`src/rtl/mod_leg_servo_pwm_pkg.sv`:
```
// Shared definitions for the leg-servo PWM channels and the gait machines.
// Holds the gait state indices, slew FSM encoding and default timing constants.
// Also provides the per-frame slew step used when moving the pulse width.
package mod_leg_servo_pwm_pkg;

  // Bit positions of the one-hot gait state vector
  localparam int ST0        = 0;
  localparam int ST1        = 1;
  localparam int ST2        = 2;
  localparam int NUM_STATES = 3;

  // Slew FSM: HOLD when the pulse width sits on target, RAMP while moving
  typedef enum logic {
    HOLD = 1'b0,
    RAMP = 1'b1
  } slew_state_t;

  // Default timing for a 50 MHz clock driving a standard hobby servo
  localparam int DEF_CLK_DIV   = 50;
  localparam int DEF_PERIOD_US = 20000;
  localparam int DEF_PW0_US    = 1000;
  localparam int DEF_PW1_US    = 1500;
  localparam int DEF_PW2_US    = 2000;
  localparam int DEF_STEP_US   = 10;

  // Move cur toward tgt by at most step, never past tgt
  function automatic int unsigned slew_step(input int unsigned cur,
                                            input int unsigned tgt,
                                            input int unsigned step);
    int unsigned res;
    if (tgt > cur) begin
      res = ((tgt - cur) > step) ? (cur + step) : tgt;
    end else begin
      res = ((cur - tgt) > step) ? (cur - step) : tgt;
    end
    return res;
  endfunction

endpackage

```
`src/rtl/mod_leg_servo_pwm_frame_timer.sv`:
```
// Microsecond prescaler plus PWM frame counter, reusable by any PWM channel.
// us_tick is combinational from the prescaler; frame_start is registered so it
// lines up with the cycle both counters read zero (never the cycle after reset).
module mod_us_frame_timer #(
  parameter int CLK_DIV   = 50,
  parameter int PERIOD_US = 20000,
  parameter int FW        = $clog2(PERIOD_US)
) (
  input  logic          clk,
  input  logic          rst,
  output logic          us_tick,
  output logic [FW-1:0] frame_cnt,
  output logic          frame_start
);

  localparam int PS_W = (CLK_DIV > 1) ? $clog2(CLK_DIV) : 1;

  logic [PS_W-1:0] prescaler;
  logic            frame_last;

  assign us_tick    = (prescaler == PS_W'(CLK_DIV - 1));
  assign frame_last = (frame_cnt == FW'(PERIOD_US - 1));

  // Prescaler and frame counter; frame_start flags the wrap back to zero
  always_ff @(posedge clk) begin
    if (rst) begin
      prescaler   <= '0;
      frame_cnt   <= '0;
      frame_start <= 1'b0;
    end else begin
      frame_start <= us_tick && frame_last;
      if (us_tick) begin
        prescaler <= '0;
        frame_cnt <= frame_last ? '0 : frame_cnt + FW'(1);
      end else begin
        prescaler <= prescaler + PS_W'(1);
      end
    end
  end

endmodule

```
`src/rtl/mod_leg_servo_pwm.sv`:
```
// Converts a one-hot gait state into a slew-limited hobby-servo PWM pulse.
// pwm is registered (one clk behind the frame counter); widths change only at
// frame boundaries, so a pulse in progress is never truncated or stretched.
module mod_leg_servo_pwm
  import mod_leg_servo_pwm_pkg::*;
#(
  parameter int CLK_DIV   = DEF_CLK_DIV,
  parameter int PERIOD_US = DEF_PERIOD_US,
  parameter int PW0_US    = DEF_PW0_US,
  parameter int PW1_US    = DEF_PW1_US,
  parameter int PW2_US    = DEF_PW2_US,
  parameter int STEP_US   = DEF_STEP_US
) (
  input  logic clk,
  input  logic rst,
  input  logic state0,
  input  logic state1,
  input  logic state2,
  output logic pwm,
  output logic frame_start,
  output logic at_target,
  output logic fault
);

  localparam int W = $clog2(PERIOD_US);

  logic [W-1:0]            frame_cnt;
  logic                    us_tick_unused;
  logic [NUM_STATES-1:0]   st_vec;
  logic                    onehot;
  logic [W-1:0]            tgt_dec;
  logic [W-1:0]            pw_next;
  logic [W-1:0]            pw_eff;
  logic [W-1:0]            cur_pw;
  logic [W-1:0]            target;
  slew_state_t             slew_st;

  // The microsecond tick is only needed inside the timer for this channel
  mod_us_frame_timer #(
    .CLK_DIV  (CLK_DIV),
    .PERIOD_US(PERIOD_US),
    .FW       (W)
  ) u_timer (
    .clk        (clk),
    .rst        (rst),
    .us_tick    (us_tick_unused),
    .frame_cnt  (frame_cnt),
    .frame_start(frame_start)
  );

  // Decode the gait state; anything not one-hot keeps the previous target
  always_comb begin
    st_vec      = '0;
    st_vec[ST0] = state0;
    st_vec[ST1] = state1;
    st_vec[ST2] = state2;
    onehot      = 1'b1;
    tgt_dec     = target;
    if (st_vec == NUM_STATES'(1 << ST0)) begin
      tgt_dec = W'(PW0_US);
    end else if (st_vec == NUM_STATES'(1 << ST1)) begin
      tgt_dec = W'(PW1_US);
    end else if (st_vec == NUM_STATES'(1 << ST2)) begin
      tgt_dec = W'(PW2_US);
    end else begin
      onehot  = 1'b0;
    end
  end

  // Width for the coming frame; on the boundary cycle the stepped value is
  // used immediately so the new frame's very first compare is already correct
  always_comb begin
    pw_next = W'(slew_step(32'(cur_pw), 32'(tgt_dec), 32'(STEP_US)));
    pw_eff  = frame_start ? pw_next : cur_pw;
  end

  // Slew FSM: pulse width only moves on frame boundaries, toward the target
  always_ff @(posedge clk) begin
    if (rst) begin
      cur_pw    <= W'(PW0_US);
      target    <= W'(PW0_US);
      slew_st   <= HOLD;
      at_target <= 1'b1;
    end else begin
      target <= tgt_dec;
      if (frame_start) begin
        cur_pw <= pw_next;
      end
      case (slew_st)
        HOLD: begin
          if (pw_eff != tgt_dec) begin
            slew_st   <= RAMP;
            at_target <= 1'b0;
          end
        end
        RAMP: begin
          if (pw_eff == tgt_dec) begin
            slew_st   <= HOLD;
            at_target <= 1'b1;
          end
        end
        default: begin
          slew_st   <= HOLD;
          at_target <= 1'b1;
        end
      endcase
    end
  end

  // PWM output register; widths at or beyond the period hold pwm high
  always_ff @(posedge clk) begin
    if (rst) begin
      pwm <= 1'b0;
    end else begin
      pwm <= (frame_cnt < pw_eff);
    end
  end

  // Sticky fault on any all-zero or multi-hot gait state
  always_ff @(posedge clk) begin
    if (rst) begin
      fault <= 1'b0;
    end else if (!onehot) begin
      fault <= 1'b1;
    end
  end

endmodule

```
`config.mk`:
```
export PLATFORM = asap7
export DESIGN_NAME = mod_leg_servo_pwm
export DESIGN_NICKNAME = d
export VERILOG_FILES = /design/src/rtl/mod_leg_servo_pwm_pkg.sv /design/src/rtl/mod_leg_servo_pwm_frame_timer.sv /design/src/rtl/mod_leg_servo_pwm.sv
export SDC_FILE = /design/constraint.sdc
export NUM_CORES = 1
export LEC_CHECK = 0
export BUFFER_PORTS_ARGS = -buffer_cell BUFx2_ASAP7_75t_R
export CAP_MARGIN = 5
export CORE_UTILIZATION = 65
export CORNER = TC
export CTS_BUF_LIST = BUFx2_ASAP7_75t_R BUFx4_ASAP7_75t_R BUFx8_ASAP7_75t_R
export DETAILED_ROUTE_END_ITERATION = 6
export MAX_ROUTING_LAYER = M5
export PLACE_DENSITY_LB_ADDON = 0.25
export SYNTH_ARGS = -nofsm -noshare
export SYNTH_HDL_FRONTEND = slang
export SYNTH_SLANG_ARGS = --single-unit
export TNS_END_PERCENT = 1
```
`constraint.sdc`:
```
# times in ps, capacitances in fF
create_clock -name clk -period 1430 [get_ports clk]
set_input_delay 286 -clock clk [delete_from_list [all_inputs] [get_ports clk]]
set_output_delay 286 -clock clk [all_outputs]
set_load 10 [all_outputs]
```
Word-level counts from Yosys, hierarchy flattened --
Cells that the tools add are included.
Operators by class: add/subtract/negate cells 6, $mul 0, div/mod/pow operators 0, $lt $le $gt $ge 4, equal/unequal tests 9, shifts and indexed selects 0, muxes and demuxes 17, bitwise logic cells 1, reductions and logical operators 3
Operator list (count):
- 15-bit two-way mux | 8
- 32-bit by 4-bit > comparator with 1-bit output, second input constant | 2
- 15-bit by 15-bit subtractor with 16-bit output | 2
- 15-bit by 1-bit adder with 15-bit output, second input constant | 1
- 15-bit by 4-bit adder with 15-bit output, second input constant | 1
- 15-bit equality test | 1
- 15-bit equality test, second input constant | 1
- 15-bit > comparator | 1
- 15-bit < comparator | 1
- 15-bit inequality test | 1
- 15-bit by 4-bit subtractor with 15-bit output, second input constant | 1
- 1-bit two-way mux | 7
- 6-bit by 1-bit adder with 6-bit output, second input constant | 1
- 6-bit equality test, second input constant | 1
- 1-bit case mux with 2 select lines | 2
- 3-bit by 1-bit equality test with 1-bit output, second input constant | 1
- 3-bit by 2-bit equality test with 1-bit output, second input constant | 1
- 3-bit equality test, second input constant | 1
- 2-bit by 1-bit inequality test with 1-bit output, second input constant | 1
- 2-bit inequality test, second input constant | 1
- 2-bit AND reduction | 1
- 2-bit OR reduction | 1
- 1-bit logical AND | 1
- 1-bit inverter | 1
Storage, ports and cells: bits in registers 56, bits in latches 0, memory bits (writable) 0, bits in read-only memories 0, bits of input ports 5, output and inout port bits 4, word-level logic and storage cells 49, memories kept 0

Logic depth before layout (Yosys ltp) --
Gate-level depths: netlist (run 1).
depth in word-level cells 12, depth in mapped cells 25, gate-level depth less buffers 20

Modules after synthesis --
Synthesis (run 1) repeated with hierarchy kept, for this count alone.
Unflattened totals: cells, all modules 898, area, all modules 108.344 µm²
Modules (own cells, without submodules):
- mod_leg_servo_pwm | instances 1, cells each 782, area an instance 93.122 µm², sequential area each 9.914 µm²
- mod_us_frame_timer | instances 1, cells each 116, area an instance 15.222 µm², sequential area each 6.415 µm²

Worst setup path before layout (run 1) --
Ideal clock, no wire load.
kind input-to-reg, start input state1, end register at_target, setup time 14.0 ps, data arrival time 1040.4 ps, data required time 1416.0 ps, path slack 375.6 ps, stages 24, buffers on the path 4, cell sequence BUFx6f XNOR2x2 AO21x2 BUFx3 BUFx4f NAND2x1 INVx1 FAx1 INVx1 NAND3x1 AO221x1 AND5x1 OR2x2 XNOR2x2 OR4x1 OR3x1 OR3x2 OA211x2 AO221x1 BUFx3 XNOR2x1 AND5x1 AND5x1 OR3x2
Between the ends: longest elaborated chain between the ends 12, elaborated cells on any way between the ends 20
Ends and longest elaborated chain:
- from (decl) | RTL line mod_leg_servo_pwm.sv:17 | input logic state1,
- 3-bit equality test | RTL line mod_leg_servo_pwm.sv:63 | end else if (st_vec == NUM_STATES'(1 << ST2)) begin
- 15-bit two-way mux | RTL line mod_leg_servo_pwm.sv:63
- 15-bit two-way mux | RTL line mod_leg_servo_pwm.sv:61 | end else if (st_vec == NUM_STATES'(1 << ST1)) begin
- 15-bit two-way mux * | RTL line mod_leg_servo_pwm.sv:59 | if (st_vec == NUM_STATES'(1 << ST0)) begin
- net tgt_dec[1] | RTL line mod_leg_servo_pwm.sv:31 | logic [W-1:0] tgt_dec;
- 15-bit by 15-bit subtractor with 16-bit output (on tied branches) | RTL line mod_leg_servo_pwm_pkg.sv:34, mod_leg_servo_pwm_pkg.sv:32
- 32-bit by 4-bit > comparator with 1-bit output (on tied branches) | RTL line mod_leg_servo_pwm_pkg.sv:34, mod_leg_servo_pwm_pkg.sv:32
- 15-bit two-way mux (on tied branches) | RTL line mod_leg_servo_pwm_pkg.sv:34, mod_leg_servo_pwm_pkg.sv:32
- 15-bit two-way mux | RTL line mod_leg_servo_pwm_pkg.sv:31 | if (tgt > cur) begin
- 15-bit two-way mux
- 15-bit inequality test / 15-bit equality test (equally long branches) | RTL line mod_leg_servo_pwm.sv:91, mod_leg_servo_pwm.sv:97
- 2-bit inequality test (no source line) / 2-bit by 1-bit inequality test with 1-bit output (equally long branches)
- 2-bit AND reduction (no source line) *
- to (signal assigned) | RTL line mod_leg_servo_pwm.sv:93 | at_target <= 1'b0;
- to (signal assigned) | RTL line mod_leg_servo_pwm.sv:99 | at_target <= 1'b1;
- to (signal assigned) | RTL line mod_leg_servo_pwm.sv:104 | at_target <= 1'b1;
- to (decl) | RTL line mod_leg_servo_pwm.sv:21 | output logic at_target,
Mark *: on every way through the listed nets, which the timed path passes. The rest lies on a longest branch. A chain may end at the register's enable or synchronous reset.

Final worst setup path (run 1) --
start input state0, end register at_target
Between the ends: longest elaborated chain between the ends 12, elaborated cells on any way between the ends 20
Ends and longest elaborated chain:
- from (decl) | RTL line mod_leg_servo_pwm.sv:16 | input logic state0,
- 3-bit equality test | RTL line mod_leg_servo_pwm.sv:63
- 15-bit two-way mux | RTL line mod_leg_servo_pwm.sv:63
- 15-bit two-way mux | RTL line mod_leg_servo_pwm.sv:61
- 15-bit two-way mux * | RTL line mod_leg_servo_pwm.sv:59
- net tgt_dec[1] | RTL line mod_leg_servo_pwm.sv:31
- 15-bit by 15-bit subtractor with 16-bit output (on tied branches) | RTL line mod_leg_servo_pwm_pkg.sv:34, mod_leg_servo_pwm_pkg.sv:32
- 32-bit by 4-bit > comparator with 1-bit output (on tied branches) | RTL line mod_leg_servo_pwm_pkg.sv:34, mod_leg_servo_pwm_pkg.sv:32
- 15-bit two-way mux (on tied branches) | RTL line mod_leg_servo_pwm_pkg.sv:34, mod_leg_servo_pwm_pkg.sv:32
- 15-bit two-way mux | RTL line mod_leg_servo_pwm_pkg.sv:31
- 15-bit two-way mux
- 15-bit inequality test / 15-bit equality test (equally long branches) | RTL line mod_leg_servo_pwm.sv:91, mod_leg_servo_pwm.sv:97
- 2-bit inequality test (no source line) / 2-bit by 1-bit inequality test with 1-bit output (equally long branches)
- 2-bit AND reduction (no source line) *
Marked as above.

==> results of run 1 <==
==> cells in the final DEF, fill, tap and decap left out, types with 9 or more instances in the layout <==
master,count
AOI221x1,10
INVx1,49
OA21x2,37
NOR2x1,17
AO21x1,57
XNOR2x2,56
OR4x1,11
AND4x1,21
DFFHQNx1,56
AND5x1,16
AOI21x1,9
AOI22x1,16
XOR2x2,10
AND3x1,61
OAI21x1,22
OA211x2,20
OR2x2,37
AND2x2,62
NOR3x1,13
NAND2x1,72
OR3x1,49
AO32x1,9
==> power by group through the flow <==
stage	Clock (mW)	Sequential, mW	Combinational (mW)
5_1_grt	0.0249	0.0476	0.0534
3_5_place_dp	0	0.0496	0.0512
3_3_place_gp	0	0.0496	0.0505
4_1_cts	0.0239	0.0476	0.0512
2_1_floorplan	0	0.0496	0.0472
6_report	0.0239	0.0476	0.0521
==> state kept, by name, indices dropped and copies added, names as in the netlist <==
name	flops
at_target	1
cur_pw	15
target	15
u_timer.frame_cnt	15
u_timer.prescaler	6
fault	1
pwm	1
slew_st	1
u_timer.frame_start	1
==> synth_stat cells (3+ instances only) <==
cell type	n	area, µm²
OR5x1	8	0.933
BUFx3	7	0.612
AO221x1	7	1.02
OA31x2	8	1.75
DFFHQNx1	56	16.3
XOR2x2	10	1.60
NAND3x1	7	1.12
AND2x2	62	5.42
AO22x1	8	1.05
OAI21x1	22	2.57
AOI21x1	9	1.05
NAND2x1	72	6.30
INVx1	49	2.14
BUFx6f	5	0.729
AO21x1	57	4.99
AO211x2	6	1.40
AO31x2	7	1.63
AND3x1	61	5.34
BUFx2	33	2.41
OR4x1	11	1.12
XNOR2x2	56	8.98
OA21x2	37	3.78
AOI211x1	4	0.700
NOR3x1	13	2.08
AND5x1	16	1.87
OR3x1	49	4.29
NOR2x1	17	1.49
AOI22x1	16	2.33
AND4x1	21	2.14
AO32x1	9	1.05
AOI221x1	10	2.04
AO222x2	5	0.875
OAI22x1	3	0.437
OA22x2	4	0.583
MAJx2	5	0.656
OA211x2	20	2.33
OR2x2	37	3.24
==> final cells by class <==
cell class	count	area share
Tap cell	90	0.0258
Multi-Input combinational cell	693	0.777
Inverter	49	0.0211
Clock inverter	3	0.00459
Timing Repair Buffer	8	0.00574
Sequential cell	56	0.161
Clock buffer	5	0.00502
==> layer usage <==
metal | up-vias | track usage
M7 | - | -
M6 | 0 | -
M5 | 0 | 0.0200
M4 | 46 | 0.0313
M3 | 653 | 0.288
M2 | 4457 | 0.313
M1 | 3037 | -
==> cell families (layout without fill, tap and decap cells) <==
group | Yosys count | in the layout | share of synthesized area
and+or+nand+nor | 382 | 382 | 0.363
DFF | 56 | 56 | 0.161
AOI/OAI and AO/OA | 236 | 236 | 0.297
buffers and inverters | 96 | 65 | 0.0604
xor gates and xnor gates | 68 | 68 | 0.108
adders and majority gates | 7 | 7 | 0.0105
==> path summary, 6_finish.rpt <==
| path | from | endpoint | cells past startpoint | slack, ps |
|---|---|---|---|---|
| worst min-delay path | fault | fault | 2 | 69 |
| worst min register to register | fault | fault | 2 | 69 |
| worst max-delay path | state0 | at_target | 21 | 321 |
| worst max register to register | cur_pw[1] | at_target | 17 | 627 |
==> metrics by stage <==
stage               instance area, µm²  hold WS (ps)  cells
finish                             102          68.7    904
detailed placement                 101          69.2    896
floorplan                          101          66.9    845
global placement                   101          68.0    896
CTS                                102          69.1    904
global route                       102          71.8    904
==> tightest hold or removal path: stages, from the launching register on <==
cell      delay (ps)
DFFHQNx1          53
INVx1             10
OA21x2            23
==> metrics.txt, run 1 <==
Largest stage delay, worst path=between 60 and 70 ps; CTS buffer count=5; register area share after synthesis=0.161; CTS tree=done; CP Capture Type=flop; Skew-Pair Late Insertion Delay=about 63 ps; Post-Place Worst Slack=between 200 and 300 ps; Synth Instances=845; share of post-route cells with drive strength above 1=0.350; H-tree lvl count=2; Area Overhead vs Synth=0.201%; nature of the critical path startpoint=input port; Cell variety after synth=just under 50; overall global routing resource usage=0.176; GP Congestion=around 0.76; synthesized cell area=approximately 100 µm²; TNS Setup=0 ps; dominant synthesized flop cell=DFFHQNx1; WL final=around 2400 µm; Sw Ratio=0.376; clock share of power=0.193; slowest CP cell=AO21x2; Final ANT Viol Nets=0; initial core utilization=0.672; first-iteration detailed-routing DRC count=168; die area=~210 µm²; cell mode on critical path=AND5x1; Worst-Margin Slew=approximately 240 ps; gr ovfl total=0; Tcrit/Tclk final=0.776; CP top delay family=simple AND/OR/NAND/NOR gates; Fmax=902 MHz; CTS root buf=BUFx4; Final Hold Fails=0; Clock Pin Slew Worst Setup and Hold Paths=around 33 ps; Port Buffers=8; M2 WL=around 850 µm; M3 wire length=between 1000 and 1500 µm; max_slew headroom=0.260; # IOs=9; Max Cap Viol=0; PD cells=around 1200 nW/µm²; DP HPWL=~1900 µm; Initial DRT Pass Iterations=4; Final setup viols=0; Static Leak=around 94 nW; CTS max path bufs=2; Syn. warnings=1; clk sinks=56; CP Cell Sequence=BUFx2, XNOR2x2, AO21x2, NAND2x1, INVx1, FAx1, INVx1, NAND3x1, AO221x1, AND5x1, OR2x2, XNOR2x2, OR4x1, OR3x1, OR3x2, OA211x2, AO221x1, XNOR2x1, AND5x1, AND5x1, OR3x2; Combinational Power Share=0.422; fin util=0.673; DRC viols=0; Hold WC Path Type=reg -> reg; CTS Hold Buffers Added=0; Internal=0.0770 mW; Final min period=about 1100 ps; DR WL/cell=2.66 µm; Nets=820; area occupied by multi-input gates=78.9 µm²; FP Rows=between 40 and 50; Die Span Y=roughly 14 µm; RSZ-0062 raised after global routing=false; Post-CTS Resized=0; worst setup margin=between 300 and 400 ps; top layer in use=M5; diodes inserted=0; DR vias/cell=around 9.1; FILL cells=between 800 and 900; clock skew=between 4 and 5 ps; number of global-route vias before repair=7132; Psw=about 0.046 mW; Seq pwr share=0.385; DR vias=a little over 8000; core area=151 µm²; Post-CTS Setup Inserts=0; asr flop ratio synth=0; Setup CP Type=in -> reg; FF/Latch Area=16.3 µm²; status=completed; syn_area_per_cell=around 0.12 µm²; die width=about 14 µm; max-slew violations=0; Critical Path AT=between 1000 and 1500 ps; first-pass GRT wire length=between 3000 and 4000 µm; CP max FO=32; M4 routed WL=309 µm; Design Power=approximately 0.12 mW; peak supply drop=between 0.4 and 0.5 mV; post-synth net total=852; largest net degree at the start of global routing=33; flops & latches, synth=56; CP required=about 1500 ps; Worst Path Buf+Inv=3
Note: power is estimated with default switching activity, not from simulation.
==> run 2: changes to the inputs <==
- CORE_UTILIZATION: 65 -> 59
- clock period: 1430 -> 970 ps (I/O delays scaled with it)
==> run 2 against run 1 <==
Against the previous run:
- flip-flop and latch count unchanged
- sequential share of layout area decreased by 0.15 points
- critical path depth is the same
- highest routed layer unchanged
- non-clock buffer count up 9
- routed wire length increased by 0.37%
- largest cell class unchanged
- setup slack got worse by 250 ps
- count of clock-buffer cells in the layout stayed put
==> metrics.txt, run 2 (synthesized netlist as in run 1, its figures left out) <==
DR vias/cell=8.81 (-2.7%); Clock Pin Slew Worst Setup and Hold Paths=33 ps (about the same); DRC viols=0 (unchanged); initial core utilization=0.599 (-0.0732); CP max FO=10 (-69%); Fin Hold WS=68.4 ps (-0.258 ps); Post-CTS Setup Inserts=0 (unchanged); share of post-route cells with drive strength above 1=0.357 (+0.00711); Max Cap Viol=0 (unchanged); GP Congestion=0.688 (-9.1%); RSZ-0062 raised after global routing=false; Die Span Y=15.1 µm (+4.3%); diodes inserted=0 (unchanged); status=completed; max-slew violations=0 (unchanged); cell mode on critical path=AND5x1; Port Buffers=8 (unchanged); Psw=0.0702 mW (+51%); number of global-route vias before repair=7046 (-1.2%); CTS max path bufs=2 (unchanged); most common cell after layout, fill and taps aside=NAND2x1; max_slew headroom=0.205 (-0.0554); die area=228 µm² (+8.7%); slowest CP cell=OR3x2; Static Leak=94.8 nW (+1.2%); # IOs=9 (unchanged); most frequent cells in the layout=72 x NAND2x1, 62 x AND2x2, 61 x AND3x1, 57 x AO21x1; Hold WC Path Type=reg -> reg; clock skew=5.49 ps (+0.829 ps); CP Cell Sequence=BUFx2, XNOR2x2, AO21x2, NAND2x1, INVx1, FAx1, INVx1, NAND3x1, AO221x1, AND5x1, OR2x2, XNOR2x2, OR4x1, OR3x1, OR3x2, OA211x2, AO221x1, XNOR2x1, AND5x1, AND5x1, OR3x2; top flop regs=cur_pw x15, target x15, u_timer.frame_cnt x15; overall global routing resource usage=0.164 (-0.0129); Initial DRT Pass Iterations=4 (unchanged); DR WL/cell=2.63 µm (-1.3%); nature of the critical path startpoint=input port; core area=169 µm² (+12%); CTS Hold Buffers Added=0 (unchanged); TNS Setup=0 ps (unchanged); Final setup viols=0 (unchanged); Fmax=1110 MHz; Internal=0.115 mW (+49%); Post-CTS Resized=0 (unchanged); Design Power=0.185 mW (+50%); PD cells=1810 nW/µm² (+48%); DR vias=8100 (-1.1%); first-pass GRT wire length=3690 µm (+1.1%); largest net degree at the start of global routing=33 (unchanged); Post-Place Worst Slack=16.3 ps (-247 ps); CTS buffer count=5 (unchanged); Critical Path AT=949 ps (-211 ps); WL final=2420 µm (+0.37%); gr ovfl total=0 (unchanged); die width=15.1 µm (+4.3%); FF/Latch Area=16.3 µm² (unchanged); fin util=0.606 (-0.0676); clk sinks=56 (unchanged); area occupied by multi-input gates=78.9 µm² (unchanged); first-iteration detailed-routing DRC count=225 (+34%); worst setup margin=72.7 ps (-248 ps); Combinational Power Share=0.426 (+0.004); Largest stage delay, worst path=56 ps (-12 ps); Setup CP Type=in -> reg; DP HPWL=1920 µm (-0.49%); FILL cells=939 (+15%); Final Hold Fails=0 (unchanged); Final ANT Viol Nets=0 (unchanged); Sw Ratio=0.379 (+0.00301); Worst-Margin Slew=254 ps (+17.7 ps); peak supply drop=0.595 mV (+23%); Tcrit/Tclk final=0.925; Seq pwr share=0.379 (-0.006); CTS tree=done; FP Rows=48 (+6.7%); CTS root buf=BUFx4; clock share of power=0.195 (+0.002); Final min period=approximately 900 ps; H-tree lvl count=2 (unchanged); CP required=1022 ps (-460 ps); CP Capture Type=flop; Skew-Pair Late Insertion Delay=64 ps (about the same); Nets=829 (+1.1%); Area Overhead vs Synth=1.16%
-- run 2: cell type report --
cell class	count	share of cell area
clock buffer	5	0.00498
clock inverter	3	0.00469
inverter	49	0.0209
multi-input combinational	693	0.770
sequential	56	0.159
tap	96	0.0273
timing repair buffer	17	0.0134
-- run 2: critical path, delay by kind of cell --
kind	cells	cell delay, ps
AND/OR/NAND/NOR	10	369
XOR/XNOR	3	100
buffers and inverters	3	84
adder cells (fa/ha/maj)	1	34
AO/OA/AOI/OAI	4	162
-- run 2: through the flow --
stage,area (µm²),std cells
2_1_floorplan,101,845
3_3_place_gp,102,911
3_5_place_dp,102,911
4_1_cts,103,919
5_1_grt,103,919
6_report,103,919
-- run 2: worst paths after layout --
path              startpoint   endpoint  slack (ps)  depth (start not counted)
setup / recovery      state1  at_target          73                         21
hold / removal         fault      fault          68                          2
setup reg to reg   cur_pw[1]  at_target         193                         18
hold reg to reg        fault      fault          68                          2
-- run 2: layer usage --
metal	global-route usage	wire, µm	part of all wire
M7	-	0	0
M5	0.0126	19	0.0079
M6	-	0	0
M4	0.0230	257	0.11
M3	0.277	1280	0.53
M2	0.289	862	0.36
-- run 2: power groups by stage --
stage	Sequential (mW)	Combinational (mW)	Clock, mW
3_3_place_gp	0.0732	0.0764	0
5_1_grt	0.0702	0.0807	0.0385
3_5_place_dp	0.0732	0.0773	0
4_1_cts	0.0702	0.0775	0.0366
2_1_floorplan	0.0730	0.0695	0
6_report	0.0702	0.0789	0.0361
